<file path="src/rtl/elastic_pipe_reg.sv">
// Elastic multi-stage register chain with valid/ready handshakes on both sides.
// Bubbles collapse toward the output; flush synchronously discards all contents.
module elastic_pipe_reg #(
  parameter int                N           = 32,
  parameter int                DEPTH       = 2,
  parameter logic [N-1:0]      RESET_VALUE = '0
) (
  input  logic                         clk,
  input  logic                         reset,
  input  logic                         flush,
  input  logic                         in_valid,
  output logic                         in_ready,
  input  logic [N-1:0]                 d,
  output logic                         out_valid,
  input  logic                         out_ready,
  output logic [N-1:0]                 q,
  output logic [$clog2(DEPTH+1)-1:0]   count
);

  localparam int unsigned CW = $clog2(DEPTH + 1);

  logic [N-1:0]     data_q [DEPTH];
  logic [N-1:0]     data_d [DEPTH];
  logic [DEPTH-1:0] v_q, v_d;
  logic [DEPTH-1:0] go_c;
  logic [CW-1:0]    count_q, count_d;
  logic             in_xfer, out_xfer;

  // Advance chain: a stage may move when it is empty or everything ahead of it moves.
  always_comb begin
    go_c = '0;
    go_c[DEPTH-1] = !v_q[DEPTH-1] || out_ready;
    for (int i = DEPTH - 2; i >= 0; i--) begin
      go_c[i] = !v_q[i] || go_c[i+1];
    end
  end

  assign in_ready  = go_c[0] && !flush;
  assign out_valid = v_q[DEPTH-1] && !flush;
  assign q         = data_q[DEPTH-1];
  assign count     = count_q;
  assign in_xfer   = in_valid && in_ready;
  assign out_xfer  = out_valid && out_ready;

  // Next state; data only loads under a valid word so q stays stable across bubbles.
  always_comb begin
    v_d     = v_q;
    count_d = count_q;
    for (int i = 0; i < DEPTH; i++) begin
      data_d[i] = data_q[i];
    end

    if (flush) begin
      v_d     = '0;
      count_d = '0;
      for (int i = 0; i < DEPTH; i++) begin
        data_d[i] = RESET_VALUE;
      end
    end else begin
      if (go_c[0]) begin
        v_d[0] = in_valid;
        if (in_valid) begin
          data_d[0] = d;
        end
      end
      for (int i = 1; i < DEPTH; i++) begin
        if (go_c[i]) begin
          v_d[i] = v_q[i-1];
          if (v_q[i-1]) begin
            data_d[i] = data_q[i-1];
          end
        end
      end
      count_d = count_q + CW'(in_xfer) - CW'(out_xfer);
    end
  end

  always_ff @(posedge clk or negedge reset) begin
    if (!reset) begin
      v_q     <= '0;
      count_q <= '0;
      for (int i = 0; i < DEPTH; i++) begin
        data_q[i] <= RESET_VALUE;
      end
    end else begin
      v_q     <= v_d;
      count_q <= count_d;
      for (int i = 0; i < DEPTH; i++) begin
        data_q[i] <= data_d[i];
      end
    end
  end

endmodule

</file>
<file path="config.mk">
export PLATFORM = ihp-sg13g2
export DESIGN_NAME = elastic_pipe_reg
export DESIGN_NICKNAME = d
export VERILOG_FILES = /design/src/rtl/elastic_pipe_reg.sv
export SDC_FILE = /design/constraint.sdc
export NUM_CORES = 1
export LEC_CHECK = 0
export BUFFER_PORTS_ARGS = -buffer_cell sg13g2_buf_4
export CAP_MARGIN = 10
export CORE_ASPECT_RATIO = 0.75
export CORE_MARGIN = 22
export CORE_UTILIZATION = 60
export CTS_BUF_LIST = sg13g2_buf_4 sg13g2_buf_8
export CTS_CLUSTER_DIAMETER = 50
export DETAILED_ROUTE_END_ITERATION = 6
export GPL_TIMING_DRIVEN = 0
export PLACE_DENSITY_LB_ADDON = 0.15
export RECOVER_POWER = 50
export SYNTH_ARGS = -nofsm -noshare
export SYNTH_HDL_FRONTEND = slang
export SYNTH_SLANG_ARGS = --single-unit
</file>
<file path="constraint.sdc">
create_clock -name clk -period 2.8 [get_ports clk]
set_clock_uncertainty 0.2 [all_clocks]
set_input_delay 0.42 -clock clk [delete_from_list [all_inputs] [get_ports clk]]
set_output_delay 0.42 -clock clk [all_outputs]
set_load 0.005 [all_outputs]
</file>
<file path="ihp-sg13g2_excerpts/config.mk">
# From ihp-sg13g2/config.mk (excerpt)
# A value set with ?= is a default, which the design's own settings replace.
export DONT_USE_CELLS += \
sg13g2_lgcp_1 \
sg13g2_sighold \
sg13g2_slgcp_1 \
sg13g2_dfrbp_2
export IO_PLACER_V ?= Metal2
export IO_PLACER_H ?= Metal3
export CORE_MARGIN ?= 17.5
export PLACE_DENSITY ?= 0.65
export MIN_ROUTING_LAYER    ?= Metal2
export MAX_ROUTING_LAYER    ?= Metal5
</file>
<file path="ihp-sg13g2_excerpts/tech.lef">
# From ihp-sg13g2/lef/sg13g2_tech.lef (excerpt)
LAYER Metal2
  TYPE ROUTING ;
  DIRECTION VERTICAL ;
  PITCH 0.48 ;
  WIDTH 0.20 ;
END Metal2
LAYER Metal3
  TYPE ROUTING ;
  DIRECTION HORIZONTAL ;
  PITCH 0.42 ;
  WIDTH 0.20 ;
END Metal3
LAYER Metal4
  TYPE ROUTING ;
  DIRECTION VERTICAL ;
  PITCH 0.48 ;
  WIDTH 0.20 ;
END Metal4
LAYER Metal5
  TYPE ROUTING ;
  DIRECTION HORIZONTAL ;
  PITCH 0.42 ;
  WIDTH 0.20 ;
END Metal5
# From ihp-sg13g2/lef/sg13g2_stdcell.lef (excerpt)
SITE CoreSite
  CLASS CORE ;
  SIZE 0.48 BY 3.78 ;
END CoreSite
</file>
<file path="ihp-sg13g2_excerpts/setRC.tcl">
# From ihp-sg13g2/setRC.tcl (excerpt)
# Resistance in kohm and capacitance in pF, per um of wire. Final timing uses extracted values instead.
set_layer_rc -layer Metal2 -resistance 2.53519E-03 -capacitance 1.69121E-04
set_layer_rc -layer Metal3 -resistance 1.54329E-03 -capacitance 1.82832E-04
set_layer_rc -layer Metal4 -resistance 6.31424E-04 -capacitance 1.66454E-04
set_layer_rc -layer Metal5 -resistance 6.84051E-04 -capacitance 8.57431E-05
set_wire_rc -signal -resistance 2.07259E-03 -capacitance 1.73072E-04
set_wire_rc -clock -resistance 2.48603E-03 -capacitance 1.44812E-04
</file>
<file path="ihp-sg13g2_excerpts/cells.lib">
/* An excerpt, not the whole library; the values are those that the flow read. It holds, for a
   selection of cell families, the type with the most total area after synthesis (run 1). Some cells
   of the worst setup path after synthesis (run 1) are included. Some of that path's arcs have their
   delay table, in full. Everything else is left out. */
/* ihp-sg13g2/lib/sg13g2_stdcell_typ_1p20V_25C.lib */
library (sg13g2_stdcell_typ_1p20V_25C) {
  delay_model : table_lookup;
  capacitive_load_unit (1,pf);
  leakage_power_unit : "1pW";
  time_unit : "1ns";
  voltage_unit : "1V";
  nom_temperature : 25;
  nom_voltage : 1.2;
  operating_conditions (sg13g2_stdcell_typ_1p20V_25C) {
    process : 1;
    temperature : 25;
    voltage : 1.2;
  }
  lu_table_template (TIMING_DELAY_7x7ds1) {
    variable_1 : input_net_transition;
    variable_2 : total_output_net_capacitance;
  }
  cell (sg13g2_and2_1) {
    area : 9.072;
    pin (X) {
      direction : "output";
      function : "(A*B)";
      timing () {
        related_pin : "A";
        timing_sense : positive_unate;
        timing_type : combinational;
        cell_rise (TIMING_DELAY_7x7ds1) {
          index_1 ("0.0186, 0.0966, 0.174, 0.3294, 0.6408, 1.263, 2.5074");
          index_2 ("0.001, 0.0234, 0.039, 0.0648, 0.108, 0.18, 0.3");
          values ( \
            "0.0662975, 0.135082, 0.178785, 0.250414, 0.370133, 0.569514, 0.901405", \
            "0.0984872, 0.168245, 0.211872, 0.283658, 0.403311, 0.603293, 0.934841", \
            "0.119611, 0.190195, 0.234048, 0.305842, 0.425474, 0.624939, 0.957404", \
            "0.149466, 0.222967, 0.266575, 0.337999, 0.457728, 0.657588, 0.989787", \
            "0.189275, 0.270038, 0.31354, 0.384691, 0.503639, 0.703789, 1.03538", \
            "0.24278, 0.336912, 0.380839, 0.4522, 0.570777, 0.769751, 1.10164", \
            "0.314294, 0.430414, 0.478318, 0.550556, 0.670703, 0.870141, 1.2022" \
          );
        }
      }
    }
    pin (A) {
      direction : "input";
      capacitance : 0.00254256;
    }
    pin (B) {
      direction : "input";
      capacitance : 0.00253612;
    }
  }
  cell (sg13g2_buf_1) {
    area : 7.2576;
    cell_leakage_power : 110.317;
    pin (X) {
      direction : "output";
      function : "A";
    }
    pin (A) {
      direction : "input";
      capacitance : 0.00226339;
    }
  }
  cell (sg13g2_buf_2) {
    area : 9.072;
    pin (X) {
      direction : "output";
      function : "A";
      timing () {
        related_pin : "A";
        timing_sense : positive_unate;
        timing_type : combinational;
        cell_rise (TIMING_DELAY_7x7ds1) {
          index_1 ("0.0186, 0.0966, 0.174, 0.3294, 0.6408, 1.263, 2.5074");
          index_2 ("0.001, 0.0468, 0.078, 0.1296, 0.216, 0.36, 0.6");
          values ( \
            "0.0560683, 0.126202, 0.169967, 0.241918, 0.362315, 0.562233, 0.895548", \
            "0.0935084, 0.164723, 0.20844, 0.280341, 0.400506, 0.601202, 0.934418", \
            "0.117733, 0.190429, 0.234213, 0.306203, 0.42641, 0.626761, 0.960431", \
            "0.152792, 0.229717, 0.272788, 0.344359, 0.46425, 0.664215, 0.997503", \
            "0.200937, 0.287749, 0.330368, 0.401223, 0.520785, 0.719891, 1.05289", \
            "0.26609, 0.368462, 0.411913, 0.48229, 0.601108, 0.800279, 1.13212", \
            "0.354724, 0.48041, 0.528316, 0.600564, 0.719995, 0.917843, 1.24889" \
          );
        }
      }
    }
    pin (A) {
      direction : "input";
      capacitance : 0.00261926;
    }
  }
  cell (sg13g2_dfrbpq_1) {
    area : 48.9888;
    cell_leakage_power : 510.516;
    pin (Q) {
      direction : "output";
      function : "IQ";
    }
    pin (CLK) {
      direction : "input";
      capacitance : 0.00276968;
    }
    pin (D) {
      direction : "input";
      capacitance : 0.00141962;
    }
    pin (RESET_B) {
      direction : "input";
      capacitance : 0.00508666;
    }
    ff (IQ,IQN) {
      clear : "RESET_B'";
      clocked_on : "CLK";
      next_state : "D";
    }
  }
  cell (sg13g2_inv_1) {
    area : 5.4432;
    pin (Y) {
      direction : "output";
      function : "!(A)";
      timing () {
        related_pin : "A";
        timing_sense : negative_unate;
        timing_type : combinational;
        cell_rise (TIMING_DELAY_7x7ds1) {
          index_1 ("0.0186, 0.0966, 0.174, 0.3294, 0.6408, 1.263, 2.5074");
          index_2 ("0.001, 0.0234, 0.039, 0.0648, 0.108, 0.18, 0.3");
          values ( \
            "0.0205647, 0.0848969, 0.128137, 0.199515, 0.318905, 0.518173, 0.849492", \
            "0.0398334, 0.127379, 0.172342, 0.243951, 0.363448, 0.563548, 0.894211", \
            "0.0494593, 0.16103, 0.211237, 0.285953, 0.405855, 0.604919, 0.93662", \
            "0.06145, 0.213087, 0.276414, 0.363301, 0.491278, 0.693125, 1.02497", \
            "0.0755205, 0.288689, 0.374069, 0.487653, 0.64212, 0.86334, 1.20383", \
            "0.0904964, 0.386189, 0.508826, 0.663145, 0.869187, 1.1435, 1.52963", \
            "0.103076, 0.507299, 0.680755, 0.904929, 1.19043, 1.56201, 2.05537" \
          );
        }
      }
    }
    pin (A) {
      direction : "input";
      capacitance : 0.00286745;
    }
  }
  cell (sg13g2_nand4_1) {
    area : 10.8864;
    cell_leakage_power : 91.5718;
    pin (Y) {
      direction : "output";
      function : "!(A*B*C*D)";
    }
    pin (A) {
      direction : "input";
      capacitance : 0.00287103;
    }
    pin (B) {
      direction : "input";
      capacitance : 0.00301034;
    }
    pin (C) {
      direction : "input";
      capacitance : 0.00302907;
    }
    pin (D) {
      direction : "input";
      capacitance : 0.00299934;
    }
  }
  cell (sg13g2_o21ai_1) {
    area : 9.072;
    cell_leakage_power : 126.64;
    pin (Y) {
      direction : "output";
      function : "!((A1+A2)*B1)";
    }
    pin (A1) {
      direction : "input";
      capacitance : 0.00337155;
    }
    pin (A2) {
      direction : "input";
      capacitance : 0.0033406;
    }
    pin (B1) {
      direction : "input";
      capacitance : 0.00320963;
    }
  }
}
</file>
* Cells and area after synthesis (run 1), for the excerpt's cell types
** Instances and area
- dfrbpq_1 :: number 68, total area 3331.2 um^2
- nand4_1 :: number 64, total area 696.7 um^2
- o21ai_1 :: number 65, total area 589.7 um^2
- buf_1 :: number 52, total area 377.4 um^2
- inv_1 :: number 67, total area 364.7 um^2
- buf_2 :: number 5, total area 45.4 um^2
- and2_1 :: number 3, total area 27.2 um^2
- types not in the excerpt (10) :: number 23, total area 317.5 um^2
- total :: number 347, total area 5749.8 um^2

* Worst setup path after synthesis (run 1), arc by arc
OpenSTA, ideal clock, no wires.
** Start of the path
- Kind :: input to output
- Arrival at the input port :: 0.4200 ns
** Arc by arc
- buf_4 :: arc A -> X, transitions fall -> fall, input slew 0.0000 ns, output load 0.0282 pF, cell delay 0.0724 ns, arrival at the output 0.4924 ns
- inv_1 :: arc A -> Y, transitions fall -> rise, input slew 0.0357 ns, output load 0.0050 pF, cell delay 0.0370 ns, arrival at the output 0.5294 ns
- buf_2 :: arc A -> X, transitions rise -> rise, input slew 0.0316 ns, output load 0.0260 pF, cell delay 0.1006 ns, arrival at the output 0.6300 ns
- buf_1 :: arc A -> X, transitions rise -> rise, input slew 0.0639 ns, output load 0.0287 pF, cell delay 0.1497 ns, arrival at the output 0.7798 ns
- and2_1 :: arc A -> X, transitions rise -> rise, input slew 0.1251 ns, output load 0.0050 pF, cell delay 0.1188 ns, arrival at the output 0.8985 ns
** End of the path
- Arrival :: 0.8985 ns
- Required time :: 2.1800 ns
- Path slack :: 1.2815 ns

==> run summary, run 1 <==
• 115 — Initial DRC Count
• 0 — number of max-slew violations in the final report
• 1 — number of max-fanout violations in the final report
• 2.45 ns — post-layout minimum cycle time
• 0 — initial antenna violation count
• sg13g2_dfrbpq_1 — library cell occupying the most area in the post-synthesis netlist
• 9380 um2 — floorplan core area
• 301 nW/um2 — power per unit of standard cell area
• 1 — Synth Warn #
• false — RSZ-0062 raised after global routing
• 4 — # H-tree levels
• 7500 um2 — Post-Layout Inst Area
• 0 — tap cell count
• 0 — Antenna Diode Count
• 2,772 — vias post-DR
• 16.6% — switching share of power
• 8 — critical path peak fanout
• 9 — number of cells traversed by the worst register-to-register path
• 0 — Remaining DRCs
• 0.375 mW — net switching power of the design
• 456 — # placed instances
• 70 — count of input and output buffers
• 408 MHz — Max Clock Freq
• 0.520 — final weighted congestion in routability-driven placement
• 513 — final net count
• 22 — row cnt
• 87.5% — fin crit share
• complete, but fails checks — result of the run
• 7050 um2 — cell area reported after detailed placement
• 19.1 mm — first-pass GRT wire length
• 73 — IO Pins
• 25.1 um — wire per inst
• 347 — post-synthesis cell count
• done — clock tree from TritonCTS
• 0 — count of antenna-violating nets left after detailed routing
• 0 — total of max-cap violations
• 7.2% — combinational power share
• input pin — Startpoint Class
• sg13g2_dfrbpq_1, sg13g2_nand4_1, sg13g2_o21ai_1, sg13g2_buf_1, sg13g2_inv_1 — cell types occupying the most area after synthesis
• 0 — number of buffers inserted by post-CTS setup repair
• 20,200 um2 — overall die area
• 2.18 ns — required arrival time at the worst endpoint
• 5750 um2 — synthesized area
• 17 — Netlist cell types
• 1.83 ns — Crit path arrival time
• 16.6 um2 — Avg Cell Area, Syn
• 0 — number of endpoints failing setup at the final stage
• 8.66% — Total Routing Usage GR
• 0.33 ns — Worst-Skew Late Latency
• 2 — largest buffer count on any clock path
• 61.3% — starting density of the core
• 2,952 — vias in the first global route
• in2reg — worst hold-check path type
• 4.07 mV — maximum vdd drop
• 68 — #FFs+latches synth
• 0.237 ns — pin slew with the least headroom to its limit
• 384 — total nets after synthesis
• 68 — CTS Sinks
• 30.4% — Synth-to-Final Area Change
• 0.03 ns — Reg clk slew, reported paths
• 0 — number of hold buffers added after cts
• 90.5% — worst relative slew slack
• primary output — CP endpoint kind
• 0 — Hold Fails Final Rpt
• 129 um — y dimension of the die
• 0.0553 ns — Min Hold Slack
• 0 — # resized after CTS
• 486 — Final Non-Filler Cells
• 17 — Num CTS Buffers
• 1.88 mW — internal portion of total power
• 174 nW — Leakage Power
• 3 — worst hold path cell count
• 9.61 mm — detailed-placement wirelength estimate
• 4 — drt pass-1 iters
• sg13g2_buf_4 — clock root buffer
• 12.2 mm — sum of routed wire length over all layers
• 0 — overall overflow remaining after global route
• 61.0% — Seq pwr share
• 16.9% — share of layout cells above drive strength 1
• 5.70 — DR vias/cell
• sg13g2_buf_1, sg13g2_inv_1, sg13g2_dfrbpq_1 — leading cell types in the layout, fill and taps excluded
• 57.9% — portion of synthesized cell area occupied by the leading cell type
• 17 — pin count of the biggest net entering global routing
• fanout limit — failing checks
• 157 um — die extent in x
• sg13g2_buf_1 — commonest non-fill, non-tap cell in the layout
• 31.8% — power share of the clock group
• 57.9% — post-synthesis sequential area ratio
• 372 — fill cell total of the finished layout
• in2out — type of the setup path with the least slack
• 0 ns — setup_tns
worst max-delay path, stage by stage:
cell and delay [ns]:
sg13g2_dlygate4sd3_1 0.36, sg13g2_buf_4 0.09, sg13g2_buf_1 0.14, sg13g2_inv_1 0.07
sg13g2_buf_2 0.09, sg13g2_buf_1 0.16, sg13g2_buf_1 0.14, sg13g2_buf_1 0.16
sg13g2_and2_1 0.12, sg13g2_buf_4 0.08
cells by family after synthesis:
family	count (synthesis)	synth area share (%)
buffers and inverters	131	16.1
flip-flops	68	57.9
AO/OA/AOI/OAI	70	11.2
multiplexers	3	0.947
AND/OR/NAND/NOR	75	13.8
layer usage:
layer / track usage, % / wire, um / vias to the layer above / part of all wire, %
Metal1: - / - / 1456 / -
Metal2: 21.1 / 6160 / 1250 / 51
Metal3: 14.3 / 5740 / 66 / 47
Metal4: 0.0473 / 280 / 0 / 2.3
Metal5: 0 / 0 / - / 0
per-stage QoR:
step                util, %  power, mW  worst slack, ns
floorplan                 -       1.46             1.28
finish                 79.9       2.26            0.350
detailed placement     75.1       1.55            0.733
global placement       72.1       1.54             1.08
CTS                    80.0       2.27            0.725
global route           79.9       2.33            0.227
power groups by stage:
stage | clock network (mW) | registers [mW] | logic [mW]
after detailed placement | 0 | 1.39 | 0.163
after CTS | 0.725 | 1.38 | 0.164
after floorplan | 0 | 1.39 | 0.0727
after global routing | 0.769 | 1.38 | 0.177
final | 0.720 | 1.38 | 0.162
after global placement | 0 | 1.39 | 0.146
state kept, by name, summed over array words and instances, names as in the netlist:
name / count
count: 2
data_q: 32
v_q: 2
q: 32
cells in the mapped netlist:
library cell,n
sg13g2_a21o_1,2
sg13g2_a21oi_1,2
sg13g2_a22oi_1,1
sg13g2_and2_1,3
sg13g2_buf_1,52
sg13g2_buf_2,5
sg13g2_buf_4,3
sg13g2_buf_8,4
sg13g2_dfrbpq_1,68
sg13g2_inv_1,67
sg13g2_mux2_1,3
sg13g2_nand2b_1,1
sg13g2_nand3b_1,1
sg13g2_nand4_1,64
sg13g2_nor2_1,3
sg13g2_nor2b_1,3
sg13g2_o21ai_1,65
final timing paths:
| kind | startpoint | to | slack [ns] |
|---|---|---|---|
| worst max-delay path | flush | in_ready | 0.35 |
| worst min-delay path | d[3] | data_q[35] | 0.06 |
| worst max register to register | v_q[0] | data_q[48] | 1.20 |
| worst min register to register | q[2] | q[2] | 0.09 |
| max in group asynchronous | reset | data_q[45] | 1.62 |
| min in group asynchronous | reset | q[15] | 0.22 |
final cells by class:
class	count	area, um2	share of cell area (%)
multi-input cells	148	1490	19.9
clock inverters	12	65.3	0.871
flip-flops and latches	68	3330	44.4
clock buffers	17	392	5.23
repair buffers	110	1310	17.4
inverters	67	365	4.86
plain buffers	64	544	7.26
Power figures use the tool's default switching activity.
==> inputs of run 2 (changes only) <==
--- a/config.mk
+++ b/config.mk
@@ -13,7 +13,6 @@
 export CTS_BUF_LIST = sg13g2_buf_4 sg13g2_buf_8
 export CTS_CLUSTER_DIAMETER = 50
 export DETAILED_ROUTE_END_ITERATION = 6
-export GPL_TIMING_DRIVEN = 0
 export PLACE_DENSITY_LB_ADDON = 0.15
 export RECOVER_POWER = 50
 export SYNTH_ARGS = -nofsm -noshare
==> run summary, run 2 (synthesis results as in run 1) <==
• 2.18 ns — required arrival time at the worst endpoint
• fanout limit — failing checks
• 1.03 ns — worst setup slack before clock tree synthesis
• buffers and inverters — kind of cell adding the most delay to the critical path
• 17 — pin count of the biggest net entering global routing
• 0 — number of endpoints failing setup at the final stage
• 0 — number of max-slew violations in the final report
• 0 — tap cell count
• sg13g2_dlygate4sd2_1 — cell with the largest stage delay on the worst path
• 157 um — die extent in x
• 72 — count of input and output buffers
• 16.7 mm — first-pass GRT wire length
• 24.4 um — wire per inst
• 0.0562 ns — Min Hold Slack
• 193 nW — Leakage Power
• 0.03 ns — Reg clk slew, reported paths
• 5.77 — DR vias/cell
• 0 — Remaining DRCs
• 0.357 mW — net switching power of the design
• 0.514 — final weighted congestion in routability-driven placement
• 73 — IO Pins
• done — clock tree from TritonCTS
• 8 — critical path peak fanout
• 0 — total of max-cap violations
• 6580 um2 — cell area reported after detailed placement
• sg13g2_inv_1 — commonest non-fill, non-tap cell in the layout
• 1.20 ns — register-to-register setup slack
• input pin — Startpoint Class
• 568 MHz — Max Clock Freq
• 4 — drt pass-1 iters
• 31.9% — power share of the clock group
• 129 um — y dimension of the die
• 0.21 ns — slowest stage delay, CP
• 68 — CTS Sinks
• 17 — Num CTS Buffers
• 9380 um2 — floorplan core area
• 0.278 ns — pin slew with the least headroom to its limit
• primary output — CP endpoint kind
• 6.2% — combinational power share
• 0 — Hold Fails Final Rpt
• 7030 um2 — Post-Layout Inst Area
• 0 — Antenna Diode Count
• 7.54% — Total Routing Usage GR
• 10.5 mm — sum of routed wire length over all layers
• 1 — number of max-fanout violations in the final report
• 20,200 um2 — overall die area
• complete, but fails checks — result of the run
• in2reg — worst hold-check path type
• 1.87 mW — internal portion of total power
• 458 — final net count
• 22 — row cnt
• 16.0% — switching share of power
• 1.14 ns — Crit path arrival time
• 22.2% — Synth-to-Final Area Change
• 1.04 ns — Setup WS post-layout
• in2out — type of the setup path with the least slack
• dlygate4sd2_1 > inv_1 > buf_1 > and2_1 > buf_4 — CP Cell Sequence
• 17.9% — share of layout cells above drive strength 1
• 0 — count of antenna-violating nets left after detailed routing
• 88.9% — worst relative slew slack
• 0 — overall overflow remaining after global route
• sg13g2_inv_1, sg13g2_dfrbpq_1, sg13g2_o21ai_1 — leading cell types in the layout, fill and taps excluded
• 8.44 mm — detailed-placement wirelength estimate
• 139 — Initial DRC Count
• 2 — largest buffer count on any clock path
• 62.9% — fin crit share
• 1.76 ns — post-layout minimum cycle time
• 0.33 ns — Worst-Skew Late Latency
• 0 — number of buffers inserted by post-CTS setup repair
• 61.9% — Seq pwr share
• 2,489 — vias post-DR
• sg13g2_buf_4 — clock root buffer
• 2,700 — vias in the first global route
• 2.68 mV — maximum vdd drop
• 317 nW/um2 — power per unit of standard cell area
• 4 — # H-tree levels
• 422 — fill cell total of the finished layout
• 0 — # resized after CTS
• 61.3% — starting density of the core
• 4 — Bufs and invs on worst path
• 0 — initial antenna violation count
• 0 ns — setup_tns
• 2.23 mW — overall power after layout
• 0 — number of hold buffers added after cts
• false — RSZ-0062 raised after global routing
## run 2: cell count changes in the layout (fill, tap and decap cells not counted), sizes merged
| cell | previous run | this run |
|---|---|---|
| buf | 175 | 125 |
| dlygate4sd3 | 1 | 0 |
| dlygate4sd2 | 15 | 11 |
## run 2: path summary, 6_finish.rpt
kind,cells past startpoint,start,end
max,5,flush,in_ready
min,3,d[27],data_q[59]
max reg2reg,5,v_q[0],data_q[46]
min reg2reg,2,data_q[58],q[26]
max in group asynchronous,4,reset,q[4]
min in group asynchronous,1,reset,q[17]
## run 2: worst reg2reg max path, stage by stage, from the launching register on
cell             delay, ns
sg13g2_dfrbpq_1       0.26
sg13g2_nand3b_1       0.29
sg13g2_a21o_1         0.25
sg13g2_buf_1          0.16
sg13g2_buf_1          0.17
sg13g2_o21ai_1        0.13
## run 2: power by group through the flow
stage                     Combinational (mW)  Clock [mW]  Sequential (mW)
after detailed placement               0.140           0             1.39
after global routing                   0.153       0.766             1.38
after CTS                              0.141       0.719             1.38
after floorplan                       0.0727           0             1.39
final                                  0.138       0.711             1.38
after global placement                 0.137           0             1.39
## run 2: per-layer routing
metal	part of all wire, %	wire (um)	GRT usage [%]
Metal3	48	5080	12.8
Metal5	0	0	0
Metal4	1.5	156	0
Metal2	50	5290	18.0
## run 2: layout make-up
| class | instances | area (um2) | share of cell area, % |
|---|---|---|---|
| repair buffers | 119 | 1380 | 19.6 |
| flip-flops and latches | 68 | 3330 | 47.4 |
| clock buffers | 17 | 392 | 5.58 |
| inverters | 67 | 365 | 5.19 |
| clock inverters | 12 | 65.3 | 0.930 |
| multi-input cells | 148 | 1490 | 21.3 |
## run 2: metrics by stage
step	instances	utilization [%]
2_1_floorplan	347	-
3_3_place_gp	402	70.1
3_5_place_dp	402	70.1
4_1_cts	431	75.0
5_1_grt	431	74.9
6_report	431	74.9
==> inputs of run 3 (changes only) <==
--- a/config.mk
+++ b/config.mk
@@ -5,11 +5,12 @@
 export SDC_FILE = /design/constraint.sdc
 export NUM_CORES = 1
 export LEC_CHECK = 0
+export ABC_AREA = 1
 export BUFFER_PORTS_ARGS = -buffer_cell sg13g2_buf_4
 export CAP_MARGIN = 10
 export CORE_ASPECT_RATIO = 0.75
 export CORE_MARGIN = 22
-export CORE_UTILIZATION = 60
+export CORE_UTILIZATION = 56
 export CTS_BUF_LIST = sg13g2_buf_4 sg13g2_buf_8
 export CTS_CLUSTER_DIAMETER = 50
 export DETAILED_ROUTE_END_ITERATION = 6
==> constraint.sdc (replaced) <==
create_clock -name clk -period 1.65 [get_ports clk]
set_clock_uncertainty 0.2 [all_clocks]
set_input_delay 0.2475 -clock clk [delete_from_list [all_inputs] [get_ports clk]]
set_output_delay 0.2475 -clock clk [all_outputs]
set_load 0.005 [all_outputs]
==> run summary, run 3 <==
• 22 — row cnt
• 0.0624 ns — Min Hold Slack
• done — clock tree from TritonCTS
• 9580 um2 — floorplan core area
• sg13g2_inv_1, sg13g2_dfrbpq_1, sg13g2_o21ai_1 — leading cell types in the layout, fill and taps excluded
• 22.6 um — wire per inst
• 461 — Final Non-Filler Cells
• fanout limit — failing checks
• 17 — pin count of the biggest net entering global routing
• 7.72 mm — detailed-placement wirelength estimate
• 2 — largest buffer count on any clock path
• 692 MHz — Max Clock Freq
• 0 — tap cell count
• 0.514 — final weighted congestion in routability-driven placement
• 87.6% — fin crit share
• 68 — #FFs+latches synth
• 31.7% — power share of the clock group
• 1 — number of max-fanout violations in the final report
• in2reg — worst hold-check path type
• 58.6% — starting density of the core
• 5.06 — DR vias/cell
• v_q[1] — Crit Reg-Reg Startpoint
• 68 — CTS Sinks
• 160 um — die extent in x
• 0 — number of endpoints failing setup at the final stage
• 0 — initial antenna violation count
• 77.7% — Core Util, Final
• sg13g2_buf_4 — clock root buffer
• 1.65 ns — required arrival time at the worst endpoint
• 1.45 ns — post-layout minimum cycle time
• out_ready — start point of the critical path
• 59.3% — portion of synthesized cell area occupied by the leading cell type
• sg13g2_dfrbpq_1, sg13g2_o21ai_1, sg13g2_inv_1, sg13g2_nand2_2, sg13g2_nand2_1 — cell types occupying the most area after synthesis
• complete, but fails checks — result of the run
• 6.9% — combinational power share
• flip-flop — CP endpoint kind
• 1 — Synth Warn #
• 0 ns — setup_tns
• 190 nW — Leakage Power
• 80 — Initial DRC Count
• 90.9% — worst relative slew slack
• 4.34 mV — maximum vdd drop
• 1.44 ns — Crit path arrival time
• 20,900 um2 — overall die area
• 8 — number of cells traversed by the worst register-to-register path
• 3.81 mW — overall power after layout
• input pin — Startpoint Class
• 21 — Netlist cell types
• 4 — drt pass-1 iters
• 16.6 um2 — Avg Cell Area, Syn
• 0.33 ns — Worst-Skew Late Latency
• 72 — count of input and output buffers
• 0.603 mW — net switching power of the design
• 0 — number of max-slew violations in the final report
• 0 — Antenna Diode Count
• 32.6% — Synth-to-Final Area Change
• sg13g2_inv_1 — commonest non-fill, non-tap cell in the layout
• 0 — count of antenna-violating nets left after detailed routing
• 0.263 ns — worst setup slack before clock tree synthesis
• 2,546 — vias in the first global route
• 338 — post-synthesis cell count
• in2reg — type of the setup path with the least slack
• 375 — total nets after synthesis
• 17 — Num CTS Buffers
• 5620 um2 — synthesized area
• 16.4 mm — first-pass GRT wire length
• 0 — overall overflow remaining after global route
• 0 — total of max-cap violations
• 0.205 ns — Setup WS post-layout
• 488 — final net count
• 4 — # H-tree levels
• 512 nW/um2 — power per unit of standard cell area
• 21.3% — share of layout cells above drive strength 1
• 0 — # resized after CTS
• 0.31 ns — register-to-register setup slack
• sg13g2_dfrbpq_1 — Main synth FF type
• 7440 um2 — Post-Layout Inst Area
• sg13g2_dfrbpq_1 — library cell occupying the most area in the post-synthesis netlist
• q[29] — endpoint of the most critical register-to-register path
• 59.3% — post-synthesis sequential area ratio
• 0 — Hold Fails Final Rpt
• q[29] — Setup crit end
• 10.4 mm — sum of routed wire length over all layers
• 0.03 ns — Reg clk slew, reported paths
• 7.01% — Total Routing Usage GR
• 0 — Remaining DRCs
• 15.8% — switching share of power
• 396 — # placed instances
• 131 um — y dimension of the die
• 61.4% — Seq pwr share
• 0.229 ns — pin slew with the least headroom to its limit
• 8 — critical path peak fanout
• 73 — IO Pins
• 3.21 mW — internal portion of total power
• sg13g2_dfrbpq_1, sg13g2_inv_1, sg13g2_o21ai_1 — most frequent cells after synthesis
• 2,332 — vias post-DR
• false — RSZ-0062 raised after global routing
• 6420 um2 — cell area reported after detailed placement
• 0 — number of buffers inserted by post-CTS setup repair
## run 3: layout make-up
class	count	area, um2
Clock buffer	17	392
Multi-Input combinational cell	154	1390
Fill cell	408	2140
Clock inverter	12	65.3
Sequential cell	68	3330
Inverter	71	403
Timing Repair Buffer	139	1870
## run 3: how the worst min path moves through the flow
stage                 end       start  cells after the start
2_1_floorplan       q[11]  data_q[43]                      2
3_3_place_gp   data_q[50]  data_q[50]                      2
3_5_place_dp        q[11]  data_q[43]                      2
4_1_cts            v_q[0]    in_valid                      5
5_1_grt        data_q[36]    in_valid                      5
6_report       data_q[36]    in_valid                      5
## run 3: kinds of logic (layout without fill, tap and decap cells)
kind of cell	Yosys count	in the layout	share of synthesized area, %
compound gates	68	68	11.1
xor+xnor	1	1	0.258
buf+inv	116	239	15.9
flops	68	68	59.3
simple gates	85	85	13.4
## run 3: power groups by stage
stage          sequential [mW]  combinational, mW  clock, mW
2_1_floorplan             2.36              0.108          0
3_3_place_gp              2.36              0.210          0
3_5_place_dp              2.36              0.214          0
4_1_cts                   2.34              0.269       1.23
5_1_grt                   2.34              0.287       1.29
6_report                  2.34              0.262       1.21
## run 3: critical path, cell delays in order
cell,delay [ns]
sg13g2_dlygate4sd3_1,0.36
sg13g2_buf_4,0.09
sg13g2_nor2_2,0.08
sg13g2_inv_1,0.06
sg13g2_nand2_2,0.05
sg13g2_nand2_1,0.11
sg13g2_buf_2,0.16
sg13g2_buf_1,0.15
sg13g2_o21ai_1,0.12
## run 3: metal layers
layer	up-vias	track usage, %	routed length, um
Metal4	0	0.130	111
Metal3	25	11.5	4650
Metal1	1288	-	-
Metal5	-	0	0
Metal2	1019	17.1	5640
## run 3: repair_timing
action                                  CTS  global route
endpoints found under the hold margin    40             0
hold buffers                             36             0
endpoints found under the setup margin    0             0
